[config.mk]
export PLATFORM = asap7
export DESIGN_NAME = hazard_ctrl_fsm
export DESIGN_NICKNAME = d
export VERILOG_FILES = /design/src/rtl/hazard_ctrl_fsm.sv
export SDC_FILE = /design/constraint.sdc
export NUM_CORES = 1
export LEC_CHECK = 0
export BUFFER_PORTS_ARGS = -buffer_cell BUFx2_ASAP7_75t_R
export CORE_UTILIZATION = 50
export CORNER = WC
export DETAILED_ROUTE_END_ITERATION = 10
export MAX_ROUTING_LAYER = M5
export PLACE_DENSITY = 0.76
export RECOVER_POWER = 25
export SYNTH_ARGS = -nofsm -noshare
export SYNTH_HDL_FRONTEND = slang
export SYNTH_SLANG_ARGS = --single-unit
export TNS_END_PERCENT = 100
[constraint.sdc]
# times in ps, capacitances in fF
create_clock -name clk -period 640 [get_ports clk]
set_clock_uncertainty 5 [all_clocks]
set_input_delay 128 -clock clk [delete_from_list [all_inputs] [get_ports clk]]
set_output_delay 128 -clock clk [all_outputs]
set_load 3 [all_outputs]
[src/rtl/hazard_ctrl_fsm.sv]
// Pipeline sequencing controller: load-use stall, branch flush, dmem freeze,
// post-reset purge, plus saturating stall/flush performance counters.
module hazard_ctrl_fsm #(
  parameter int FLUSH_CYCLES = 1,
  parameter int CNT_W        = 16
) (
  input  logic             clk,
  input  logic             rst_n,
  input  logic             IDEX_MemoryRead,
  input  logic [4:0]       IDEX_rd,
  input  logic [4:0]       IFID_rs1,
  input  logic [4:0]       IFID_rs2,
  input  logic             uses_rs2,
  input  logic             branch_taken,
  input  logic             dmem_busy,
  output logic             PCWrite,
  output logic             IFIDWrite,
  output logic             IF_flush,
  output logic             IDEX_bubble,
  output logic             pipe_hold,
  output logic [CNT_W-1:0] stall_cnt,
  output logic [CNT_W-1:0] flush_cnt
);

  typedef enum logic [1:0] {INIT, RUN, FLUSH, MEM_WAIT} state_t;

  localparam logic [2:0] FLUSH_LEFT_INIT = 3'(FLUSH_CYCLES - 1);

  state_t     state, state_nxt, eval_state;
  logic [2:0] flush_left, flush_left_nxt;
  logic       load_use;
  logic       flush_evt;

  always_comb begin
    load_use = IDEX_MemoryRead && (IDEX_rd != 5'd0) &&
               ((IDEX_rd == IFID_rs1) || (uses_rs2 && (IDEX_rd == IFID_rs2)));

    // The cycle dmem_busy drops in MEM_WAIT is decoded as the state being
    // resumed, so the pipeline restarts without an extra dead cycle.
    eval_state = state;
    if (state == MEM_WAIT && !dmem_busy)
      eval_state = (flush_left != 3'd0) ? FLUSH : RUN;

    PCWrite        = 1'b1;
    IFIDWrite      = 1'b1;
    IF_flush       = 1'b0;
    IDEX_bubble    = 1'b0;
    pipe_hold      = 1'b0;
    flush_evt      = 1'b0;
    state_nxt      = state;
    flush_left_nxt = flush_left;

    case (eval_state)
      INIT: begin
        PCWrite     = 1'b0;
        IFIDWrite   = 1'b0;
        IF_flush    = 1'b1;
        IDEX_bubble = 1'b1;
        state_nxt   = RUN;
      end
      RUN: begin
        state_nxt = RUN;
        if (dmem_busy) begin
          PCWrite   = 1'b0;
          IFIDWrite = 1'b0;
          pipe_hold = 1'b1;
          state_nxt = MEM_WAIT;
        end else if (load_use) begin
          PCWrite     = 1'b0;
          IFIDWrite   = 1'b0;
          IDEX_bubble = 1'b1;
        end else if (branch_taken) begin
          IF_flush  = 1'b1;
          flush_evt = 1'b1;
          if (FLUSH_CYCLES > 1) begin
            flush_left_nxt = FLUSH_LEFT_INIT;
            state_nxt      = FLUSH;
          end
        end
      end
      FLUSH: begin
        if (dmem_busy) begin
          PCWrite   = 1'b0;
          IFIDWrite = 1'b0;
          pipe_hold = 1'b1;
          state_nxt = MEM_WAIT;
        end else begin
          IF_flush       = 1'b1;
          flush_left_nxt = flush_left - 3'd1;
          state_nxt      = (flush_left <= 3'd1) ? RUN : FLUSH;
        end
      end
      MEM_WAIT: begin
        PCWrite   = 1'b0;
        IFIDWrite = 1'b0;
        pipe_hold = 1'b1;
        state_nxt = MEM_WAIT;
      end
      default: state_nxt = INIT;
    endcase
  end

  always_ff @(posedge clk or negedge rst_n) begin
    if (!rst_n) begin
      state      <= INIT;
      flush_left <= '0;
    end else begin
      state      <= state_nxt;
      flush_left <= flush_left_nxt;
    end
  end

  always_ff @(posedge clk or negedge rst_n) begin
    if (!rst_n) begin
      stall_cnt <= '0;
      flush_cnt <= '0;
    end else begin
      if (state != INIT && !PCWrite && stall_cnt != '1)
        stall_cnt <= stall_cnt + CNT_W'(1);
      if (flush_evt && flush_cnt != '1)
        flush_cnt <= flush_cnt + CNT_W'(1);
    end
  end

endmodule
==> impl_results.md, run 1 <==
- Final GP Congestion: 0.5574
- Clock buffer count from CTS: 5
- Root buffer cell: BUFx2
- Starting density of the core: 52.23%
- Hold_sp: dmem_busy
- Headroom to the max-slew limit: 23.60%
- GRT Util Overall: 8.672%
- TNS Setup: 0 ps
- First-pass GRT wire length: 862 um
- Most frequent cells in the layout: 62 x BUFx2, 39 x INVx1, 37 x DFFASRHQNx1, 37 x TIEHIx1, 15 x XNOR2x1
- Filler cells: 331
- Worst-path clk slew: 55 ps
- Netlist Area Pre-Place: 30.71 um2
- Worst R2R End: stall_cnt[5]$_DFFE_PN0P_
- Tmin final: 591.1 ps
- Worst hold stages: 2
- CP arrival: 458 ps
- Die Y: 9.836 um
- Total of max-cap violations: 0
- DR vias: 2087
- Chip width: 9.836 um
- Worst Hold Endpoint: state[1]$_DFF_PN0_
- P_leak: 0.3440 uW
- Crit-path max FO: 6
- Simple-gate share of the synthesized area: 22.79%
- CTS tree: built
- Postcts setup bufs: 0
- Maximum clock insertion buffer count: 2
- Clock net sink count: 37
- Post-synthesis compound-gate area fraction: 6.933%
- Worst VDD drop: 1.576 mV
- Yosys reg bits: 37
- Fin crit share: 92.37%
- Starting DRT DRC Count: 55
- Syn Inst Count: 205
- DP Area: 37.78 um2
- HPWL after DPL: 408.8 um
- Num rows: 28
- Die Area: 96.75 um2
- Post-synthesis adder-cell area fraction: 0%
- Largest net degree at the start of global routing: 38
- Final setup viols: 0
- Drt wl/cell: 1.421 um
- # DRC: 0
- Quantity of I/O buffers inserted on ports: 57
- Setup Crit Path Kind: reg2out
- Commonest non-fill, non-tap cell in the layout: BUFx2
- Max-slew violation count: 0
- Final hold vios: 0
- CP Launch Type: register
- Least-Margin Pin Slew: 244.5 ps
- Post-cts resize count: 0
- Worst r2r path cells: 7
- # H-tree levels: 2
- Remaining antenna violation count: 0
- Outcome: completed
- Vias/cell: 5.813
- Later-pin clock latency in the skew report: 82 ps
- Area Overhead vs Synth: 25.07%
- Global route overflow: 0
- Antenna cell count: 0
- Core ar.: 58.79 um2
- RSZ-0062 raised after global routing: no
- CP required: 507 ps
- Number of global-route vias before repair: 2020
- CP endpoint kind: primary output
- Largest family of logic cells by synthesized area: simple AND/OR/NAND/NOR gates
- Yosys cell types: 28
- Fin nets: 323
- Yosys warnings: 1
- Hold_buf cts: 0
- Sequential fraction of the synthesis area: 45.68%
- Power Dens Cells: 7065 nW/um2
- Pre-antenna DRT Iters: 3
- Upper clock frequency limit: 1.692 GHz
- Boundary Pins: 58
- Worst hold path class: in2reg
- Share of layout cells above drive strength 1: 36.96%
- Final wirelength: 510 um
- Synth Area per Inst: 0.1498 um2
- R2r setup slk: 81 ps
- Worst R2R Start: stall_cnt[1]$_DFFE_PN0P_
- Final Cell Area: 38.40 um2
- Post-synthesis xor/xnor area fraction: 17.95%
layout make-up:
cell class	instances	area (um2)	area share, %
Tap cell	56	1.633	4.252
Sequential cell	37	14.03	36.52
Clock inverter	3	0.2624	0.6834
Clock buffer	5	0.3645	0.9491
Inverter	39	1.706	4.442
Timing Repair Buffer	57	4.155	10.82
Tie cell	37	1.618	4.214
Multi-Input combinational cell	125	14.64	38.12
logic make-up (layout without fill, tap and decap cells):
| group | after synthesis | count (layout) |
|---|---|---|
| compound gates | 20 | 20 |
| buf+inv | 42 | 104 |
| simple gates | 72 | 72 |
| flops | 37 | 37 |
| other cells | 1 | 37 |
| xor+xnor | 33 | 33 |
worst max-delay path, cell delays in order (launching register included):
cell and delay, ps:
DFFASRHQNx1 133, AND3x1 45, OAI21x1 24, NOR2x1 22, OA211x2 74, OR2x2 43, BUFx2 37
registers in the layout (all words and copies together), names as in the netlist:
register	count
state	2
stall_cnt	16
flush_cnt	16
flush_left	3
synth_stat cells (all sizes together):
master / number / area share (%)
NOR2: 8 / 2.3
OR4: 14 / 4.9
AOI21: 2 / 0.76
NAND3: 2 / 1.0
AND3: 10 / 2.8
TIEHI: 1 / 0.14
AND2: 8 / 2.5
OAI21: 7 / 2.7
OA21: 6 / 2.0
AO21: 4 / 1.1
INV: 39 / 5.6
BUF: 3 / 0.95
OR3: 13 / 3.8
DFFASRHQN: 37 / 46
XNOR2: 24 / 13
AND4: 3 / 1.0
OR2: 5 / 1.5
OA211: 1 / 0.38
OR5: 3 / 1.2
NAND2: 6 / 1.7
XOR2: 9 / 4.7
where the power goes:
| part | leakage (uW) | internal [uW] | switching (uW) |
|---|---|---|---|
| logic | 0.237 | 62.1 | 69.5 |
| clock network | 0.00896 | 8.37 | 19.4 |
| registers | 0.0980 | 86.4 | 25.2 |
metrics by stage:
stage                     hold slack, ps  cells  utilization (%)  power [uW]  worst slack, ps
after floorplan                    77.57    241                -       212.9            104.1
after global placement             82.04    351            64.26       244.6            60.41
after detailed placement           82.31    351            64.26       246.1            59.26
after CTS                          74.37    359            65.33       273.2            46.29
after global routing               72.70    359            65.33       282.1            31.00
final                              77.49    359            65.33       271.3            48.85
worst max-delay path by stage:
| stage | slack, ps | start | end | depth (start not counted) |
|---|---|---|---|---|
| floorplan | 104 | IFID_rs1[2] | PCWrite | 6 |
| global placement | 60 | IDEX_rd[2] | IF_flush | 7 |
| detailed placement | 59 | IDEX_rd[2] | IF_flush | 7 |
| CTS | 46 | flush_left[1]$_DFFE_PN0P_ | IF_flush | 6 |
| global route | 31 | flush_left[1]$_DFFE_PN0P_ | IF_flush | 6 |
| finish | 49 | flush_left[1]$_DFFE_PN0P_ | IF_flush | 6 |
metal layers:
layer	part of all wire, %	GRT usage [%]	wire [um]
M7	0	-	0
M3	46	12.68	237
M4	7.5	1.873	38
M2	38	14.73	193
M6	0	-	0
M5	8.0	3.513	41
(Power assumes the default switching activity.)
==> inputs of run 2 (changes only) <==
--- a/config.mk
+++ b/config.mk
@@ -8,6 +8,7 @@
 export BUFFER_PORTS_ARGS = -buffer_cell BUFx2_ASAP7_75t_R
 export CORE_UTILIZATION = 50
 export CORNER = WC
+export CTS_BUF_LIST = BUFx8_ASAP7_75t_R
 export DETAILED_ROUTE_END_ITERATION = 10
 export MAX_ROUTING_LAYER = M5
 export PLACE_DENSITY = 0.76
==> run 2 against run 1 <==
- sequential share of layout area fell by 0.48 points
- power is 5.8% higher
- register-to-register slack better by 12 ps
- design area up 1.3%
- global-route usage hardly changed
- hold slack better by 5.8 ps
- via count is 0.81% lower
- combinational power is essentially flat
- non-clock buffer count is the same
- highest routed layer unchanged
==> impl_results.md, run 2 (synthesis gave the netlist of run 1 again) <==
- Boundary Pins: 58 (unchanged)
- Drt wl/cell: 1.418 um (was 1.421 um)
- Worst R2R Start: stall_cnt[1]$_DFFE_PN0P_ (unchanged)
- Most frequent cells in the layout: 57 x BUFx2, 39 x INVx1, 37 x DFFASRHQNx1, 37 x TIEHIx1, 15 x XNOR2x1 (was 62 x BUFx2, 39 x INVx1, 37 x DFFASRHQNx1, 37 x TIEHIx1, 15 x XNOR2x1)
- Fin nets: 323 (unchanged)
- Setup Crit Path Kind: in2out (was reg2out)
- # DRC: 0 (unchanged)
- Post-Place Cells: 351 (unchanged)
- Postcts setup bufs: 0 (unchanged)
- Hold_buf cts: 0 (unchanged)
- Total power: 286.9 uW (was 271.3 uW)
- Later-pin clock latency in the skew report: 68 ps (was 82 ps)
- RSZ-0062 raised after global routing: no (unchanged)
- Post-Layout Cell Count: 359 (unchanged)
- Max-slew violation count: 0 (unchanged)
- Pre-antenna DRT Iters: 3 (unchanged)
- Clock net sink count: 37 (unchanged)
- Share of layout cells above drive strength 1: 36.96% (unchanged)
- Regs by FF count: flush_cnt: 16 flops, stall_cnt: 16 flops, flush_left: 3 flops (unchanged)
- Post-cts resize count: 0 (unchanged)
- Crit-path max FO: 6 (unchanged)
- Tmin final: 581.4 ps (was 591.1 ps)
- TNS Setup: 0 ps (unchanged)
- DR vias: 2070 (was 2087)
- Final wirelength: 509 um (was 510 um)
- Starting DRT DRC Count: 63 (was 55)
- Num rows: 28 (unchanged)
- HPWL after DPL: 408.8 um (unchanged)
- Headroom to the max-slew limit: 22.70% (was 23.60%)
- Maximum clock insertion buffer count: 2 (unchanged)
- Final setup viols: 0 (unchanged)
- Die Y: 9.836 um (unchanged)
- CP Launch Point: IDEX_rd[2] (was flush_left[1]$_DFFE_PN0P_)
- Quantity of I/O buffers inserted on ports: 57 (unchanged)
- Final GP Congestion: 0.5574 (unchanged)
- GRT Util Overall: 8.701% (was 8.672%)
- CP arrival: 448 ps (was 458 ps)
- Largest net degree at the start of global routing: 38 (unchanged)
- Final hold vios: 0 (unchanged)
- Area Overhead vs Synth: 26.74% (was 25.07%)
- Power Dens Cells: 7374 nW/um2 (was 7065 nW/um2)
- Fin crit share: 90.84% (was 92.37%)
- # H-tree levels: 2 (unchanged)
- Upper clock frequency limit: 1.720 GHz (was 1.692 GHz)
- Worst hold path class: reg2reg (was in2reg)
- CTS tree: built (unchanged)
- Outcome: completed (unchanged)
- Worst-path clk slew: 23 ps (was 55 ps)
- Vias/cell: 5.766 (was 5.813)
- Starting density of the core: 52.23% (unchanged)
- CP Launch Type: primary input (was register)
- Chip width: 9.836 um (unchanged)
- Worst VDD drop: 1.879 mV (was 1.576 mV)
- Antenna cell count: 0 (unchanged)
- Least-Margin Pin Slew: 247.4 ps (was 244.5 ps)
- R2r setup slk: 93 ps (was 81 ps)
- Global route overflow: 0 (unchanged)
- CP required: 507 ps (about the same)
- Worst R2R End: stall_cnt[5]$_DFFE_PN0P_ (unchanged)
- P_leak: 0.3558 uW (was 0.3440 uW)
- Worst hold stages: 1 (was 2)
- Remaining antenna violation count: 0 (unchanged)
- First-pass GRT wire length: 863 um (was 862 um)
- Root buffer cell: BUFx8 (was BUFx2)
- Number of global-route vias before repair: 2025 (was 2020)
- Core ar.: 58.79 um2 (unchanged)
- Clock buffer count from CTS: 5 (unchanged)
- Setup crit end: IF_flush (unchanged)
- Worst r2r path cells: 7 (unchanged)
- CP endpoint kind: primary output (unchanged)
- Total of max-cap violations: 0 (unchanged)
- Filler cells: 329 (was 331)
- Commonest non-fill, non-tap cell in the layout: BUFx2 (unchanged)
- Die Area: 96.75 um2 (unchanged)
-- run 2: how the worst min path moves through the flow --
| stage | from | endpoint | slack, ps |
|---|---|---|---|
| CTS | flush_cnt[15]$_DFFE_PN0P_ | flush_cnt[15]$_DFFE_PN0P_ | 83 |
| finish | flush_cnt[15]$_DFFE_PN0P_ | flush_cnt[15]$_DFFE_PN0P_ | 83 |
| floorplan | flush_cnt[15]$_DFFE_PN0P_ | flush_cnt[15]$_DFFE_PN0P_ | 78 |
| global placement | flush_cnt[15]$_DFFE_PN0P_ | flush_cnt[15]$_DFFE_PN0P_ | 82 |
| global route | flush_cnt[15]$_DFFE_PN0P_ | flush_cnt[15]$_DFFE_PN0P_ | 85 |
| detailed placement | flush_cnt[15]$_DFFE_PN0P_ | flush_cnt[15]$_DFFE_PN0P_ | 82 |
-- run 2: metrics by stage --
stage	hold slack (ps)	setup slack, ps	cell area, um2	utilization [%]
global route	84.73	50.62	38.91	66.20
finish	83.34	58.62	38.91	66.20
CTS	82.65	58.89	38.91	66.20
floorplan	77.57	104.1	32.28	-
detailed placement	82.31	59.26	37.78	64.26
global placement	82.04	60.41	37.78	64.26
-- run 2: report_power, final --
group / switching [uW] / internal [uW]
sequential: 25.1 / 87.0
combinational: 69.3 / 62.1
clock: 20.4 / 22.8
-- run 2: per-layer routing --
layer | wire, um | global-route usage [%] | part of all wire (%)
M5 | 41 | 3.513 | 8.1
M3 | 234 | 12.84 | 46
M7 | 0 | - | 0
M6 | 0 | - | 0
M2 | 197 | 14.65 | 39
M4 | 35 | 1.873 | 6.9
-- run 2: layout make-up --
class	instances	area [um2]	area share (%)
Tap cell	56	1.633	4.196
Clock inverter	3	0.2624	0.6744
Clock buffer	5	0.8748	2.248
Timing Repair Buffer	57	4.155	10.68
Tie cell	37	1.618	4.159
Multi-Input combinational cell	125	14.64	37.62
Sequential cell	37	14.03	36.04
Inverter	39	1.706	4.384
-- run 2: critical path, cell delays in order --
cell	delay, ps
BUFx2	30
XOR2x2	41
OR5x1	71
OA21x2	33
OA211x2	65
OR2x2	43
BUFx2	37
==> inputs of run 3 (changes only) <==
--- a/config.mk
+++ b/config.mk
@@ -5,14 +5,16 @@
 export SDC_FILE = /design/constraint.sdc
 export NUM_CORES = 1
 export LEC_CHECK = 0
+export ABC_AREA = 0
 export BUFFER_PORTS_ARGS = -buffer_cell BUFx2_ASAP7_75t_R
+export CAP_MARGIN = 40
 export CORE_UTILIZATION = 50
 export CORNER = WC
 export CTS_BUF_LIST = BUFx8_ASAP7_75t_R
 export DETAILED_ROUTE_END_ITERATION = 10
 export MAX_ROUTING_LAYER = M5
 export PLACE_DENSITY = 0.76
-export RECOVER_POWER = 25
+export RECOVER_POWER = 100
 export SYNTH_ARGS = -nofsm -noshare
 export SYNTH_HDL_FRONTEND = slang
 export SYNTH_SLANG_ARGS = --single-unit
==> run 3 against run 2 <==
- via count barely moved
- setup slack got worse by 8.2 ps
- routed wire length fell by 0.20%
- sequential cell count did not move
- clock-buffer cell count did not move
- hold slack barely moved
- die area did not move
- clock power barely moved
- critical path type is now reg2reg
- sequential power barely moved
- register-to-register slack got worse by 42 ps
==> impl_results.md, run 3 (synthesis gave the netlist of run 1 again) <==
- Regs by FF count: flush_cnt: 16 flops, stall_cnt: 16 flops, flush_left: 3 flops (unchanged)
- RSZ-0062 raised after global routing: no (unchanged)
- HPWL after DPL: 408.8 um (unchanged)
- Pre-antenna DRT Iters: 3 (unchanged)
- Max-slew violation count: 0 (unchanged)
- Highest-delay cell along the critical path: DFFASRHQNx1 (was OR5x1)
- M2 Track Usage GR: 14.65% (unchanged)
- Most frequent cells in the layout: 57 x BUFx2, 39 x INVx1, 37 x DFFASRHQNx1, 37 x TIEHIx1, 15 x XNOR2x1 (unchanged)
- Tmin final: 589.6 ps (was 581.4 ps)
- Critical Path, Cell by Cell: OR4x2 -> OR4x1 -> OR3x1 -> INVx1 -> OR3x1 -> OR3x1 -> XNOR2x1 (was BUFx2 -> XOR2x2 -> OR5x1 -> OA21x2 -> OA211x2 -> OR2x2 -> BUFx2)
- Worst hold path class: reg2reg (unchanged)
- Starting DRT DRC Count: 63 (unchanged)
- Worst VDD drop: 1.879 mV (about the same)
- CP endpoint kind: register (was primary output)
- # DRC: 0 (unchanged)
- Total of max-cap violations: 0 (unchanged)
- CP Launch Type: register (was primary input)
- DR vias: 2069 (was 2070)
- Share of layout cells above drive strength 1: 36.63% (was 36.96%)
- Largest net degree at the start of global routing: 38 (unchanged)
- Num rows: 28 (unchanged)
- Vias/cell: 5.763 (was 5.766)
- Starting density of the core: 52.23% (unchanged)
- Number of global-route vias before repair: 2025 (unchanged)
- Routed wl M3: 234 um (unchanged)
- Die Y: 9.836 um (unchanged)
- Critical path's largest stage delay: 118 ps (was 71 ps)
- Worst R2R End: stall_cnt[5]$_DFFE_PN0P_ (unchanged)
- Grt M4 use: 1.873% (unchanged)
- Worst r2r path cells: 7 (unchanged)
- Outcome: completed (unchanged)
- Clock net sink count: 37 (unchanged)
- P_leak: 0.3535 uW (was 0.3558 uW)
- CP required: 673 ps (was 507 ps)
- Antenna cell count: 0 (unchanged)
- R2r setup slk: 50 ps (was 93 ps)
- Commonest non-fill, non-tap cell in the layout: BUFx2 (unchanged)
- Drt wl/cell: 1.415 um (was 1.418 um)
- TNS Setup: 0 ps (unchanged)
- Setup crit end: stall_cnt[5]$_DFFE_PN0P_ (was IF_flush)
- GRT Util Overall: 8.701% (unchanged)
- First-pass GRT wire length: 863 um (unchanged)
- Post-cts resize count: 0 (unchanged)
- Crit-path max FO: 14 (was 6)
- Final GP Congestion: 0.5574 (unchanged)
- CP most frequent cell: OR3x1 (was BUFx2)
- Final wirelength: 508 um (was 509 um)
- Critical path depth in cells: 7 (unchanged)
- Clock buffer count from CTS: 5 (unchanged)
- Final setup viols: 0 (unchanged)
- CTS tree: built (unchanged)
- Boundary Pins: 58 (unchanged)
- Grt M3 use: 12.84% (unchanged)
- Post-Place Cells: 351 (unchanged)
- Hold_buf cts: 0 (unchanged)
- Post-Layout Cell Count: 359 (unchanged)
- Core ar.: 58.79 um2 (unchanged)
- Die Area: 96.75 um2 (unchanged)
- Core Util, Final: 66.07% (was 66.20%)
- Headroom to the max-slew limit: 22.78% (was 22.70%)
- Final hold vios: 0 (unchanged)
- Crit path setup slack, layout: 50.44 ps (was 58.62 ps)
- Postcts setup bufs: 0 (unchanged)
- Area Overhead vs Synth: 26.50% (was 26.74%)
- Maximum clock insertion buffer count: 2 (unchanged)
- # H-tree levels: 2 (unchanged)
- Worst-path clk slew: 25 ps (was 23 ps)
- Remaining antenna violation count: 0 (unchanged)
- GR peak layer: M2 (unchanged)
- Fin crit share: 92.12% (was 90.84%)
- Least-Margin Pin Slew: 247.1 ps (was 247.4 ps)
- WL M2: 196 um (was 197 um)
- Upper clock frequency limit: 1.696 GHz (was 1.720 GHz)
- Worst R2R Start: stall_cnt[1]$_DFFE_PN0P_ (unchanged)
- Post-Place Setup Slack: 59.26 ps (unchanged)
- Later-pin clock latency in the skew report: 68 ps (about the same)
- Fin nets: 323 (unchanged)
- Chip width: 9.836 um (unchanged)
- M4 wire len: 36 um (was 35 um)
- Cell family with most CP delay: simple AND/OR/NAND/NOR gates (unchanged)
- Global route overflow: 0 (unchanged)
- Setup Crit Path Kind: reg2reg (was in2out)
- Root buffer cell: BUFx8 (unchanged)
- Worst Path Buf+Inv: 1 (was 2)
- CP Launch Point: stall_cnt[1]$_DFFE_PN0P_ (was IDEX_rd[2])
- Power Dens Cells: 7375 nW/um2 (was 7374 nW/um2)
- CP arrival: 623 ps (was 448 ps)
- Quantity of I/O buffers inserted on ports: 57 (unchanged)
-- run 3: routing by layer --
layer  part of all wire (%)  vias up
M3                       46      130
M2                       39     1102
M4                      7.1       43
M5                      8.1        0
M1                        -      794
M6                        0        0
M7                        0        -
-- run 3: power breakdown --
part           leakage [uW]  switching (uW)  total [uW]  internal (uW)
Clock                0.0207            20.3        43.1           22.8
Sequential           0.0980            25.1         112           87.0
Combinational         0.235            69.3         131           61.7
-- run 3: worst min-delay path by stage --
stage	startpoint	end	slack [ps]	depth (start not counted)
CTS	flush_cnt[15]$_DFFE_PN0P_	flush_cnt[15]$_DFFE_PN0P_	83	1
global route	flush_cnt[15]$_DFFE_PN0P_	flush_cnt[15]$_DFFE_PN0P_	85	1
global placement	flush_cnt[15]$_DFFE_PN0P_	flush_cnt[15]$_DFFE_PN0P_	82	1
finish	flush_cnt[15]$_DFFE_PN0P_	flush_cnt[15]$_DFFE_PN0P_	83	1
floorplan	flush_cnt[15]$_DFFE_PN0P_	flush_cnt[15]$_DFFE_PN0P_	78	1
detailed placement	flush_cnt[15]$_DFFE_PN0P_	flush_cnt[15]$_DFFE_PN0P_	82	1
-- run 3: area by class of cell --
class	count	area, um2
tap	56	1.633
clock buffer	5	0.8748
tie	37	1.618
fill	330	19.95
inverter	39	1.706
sequential	37	14.03
multi-input combinational	125	14.57
timing repair buffer	57	4.155
clock inverter	3	0.2624
-- run 3: metrics by stage --
stage	hold slack (ps)	instance area [um2]	total power, uW
6_report	83.34	38.84	286.5
5_1_grt	84.73	38.84	297.5
3_3_place_gp	82.04	37.78	244.6
3_5_place_dp	82.31	37.78	246.1
2_1_floorplan	77.57	32.28	212.9
4_1_cts	82.65	38.91	289.0
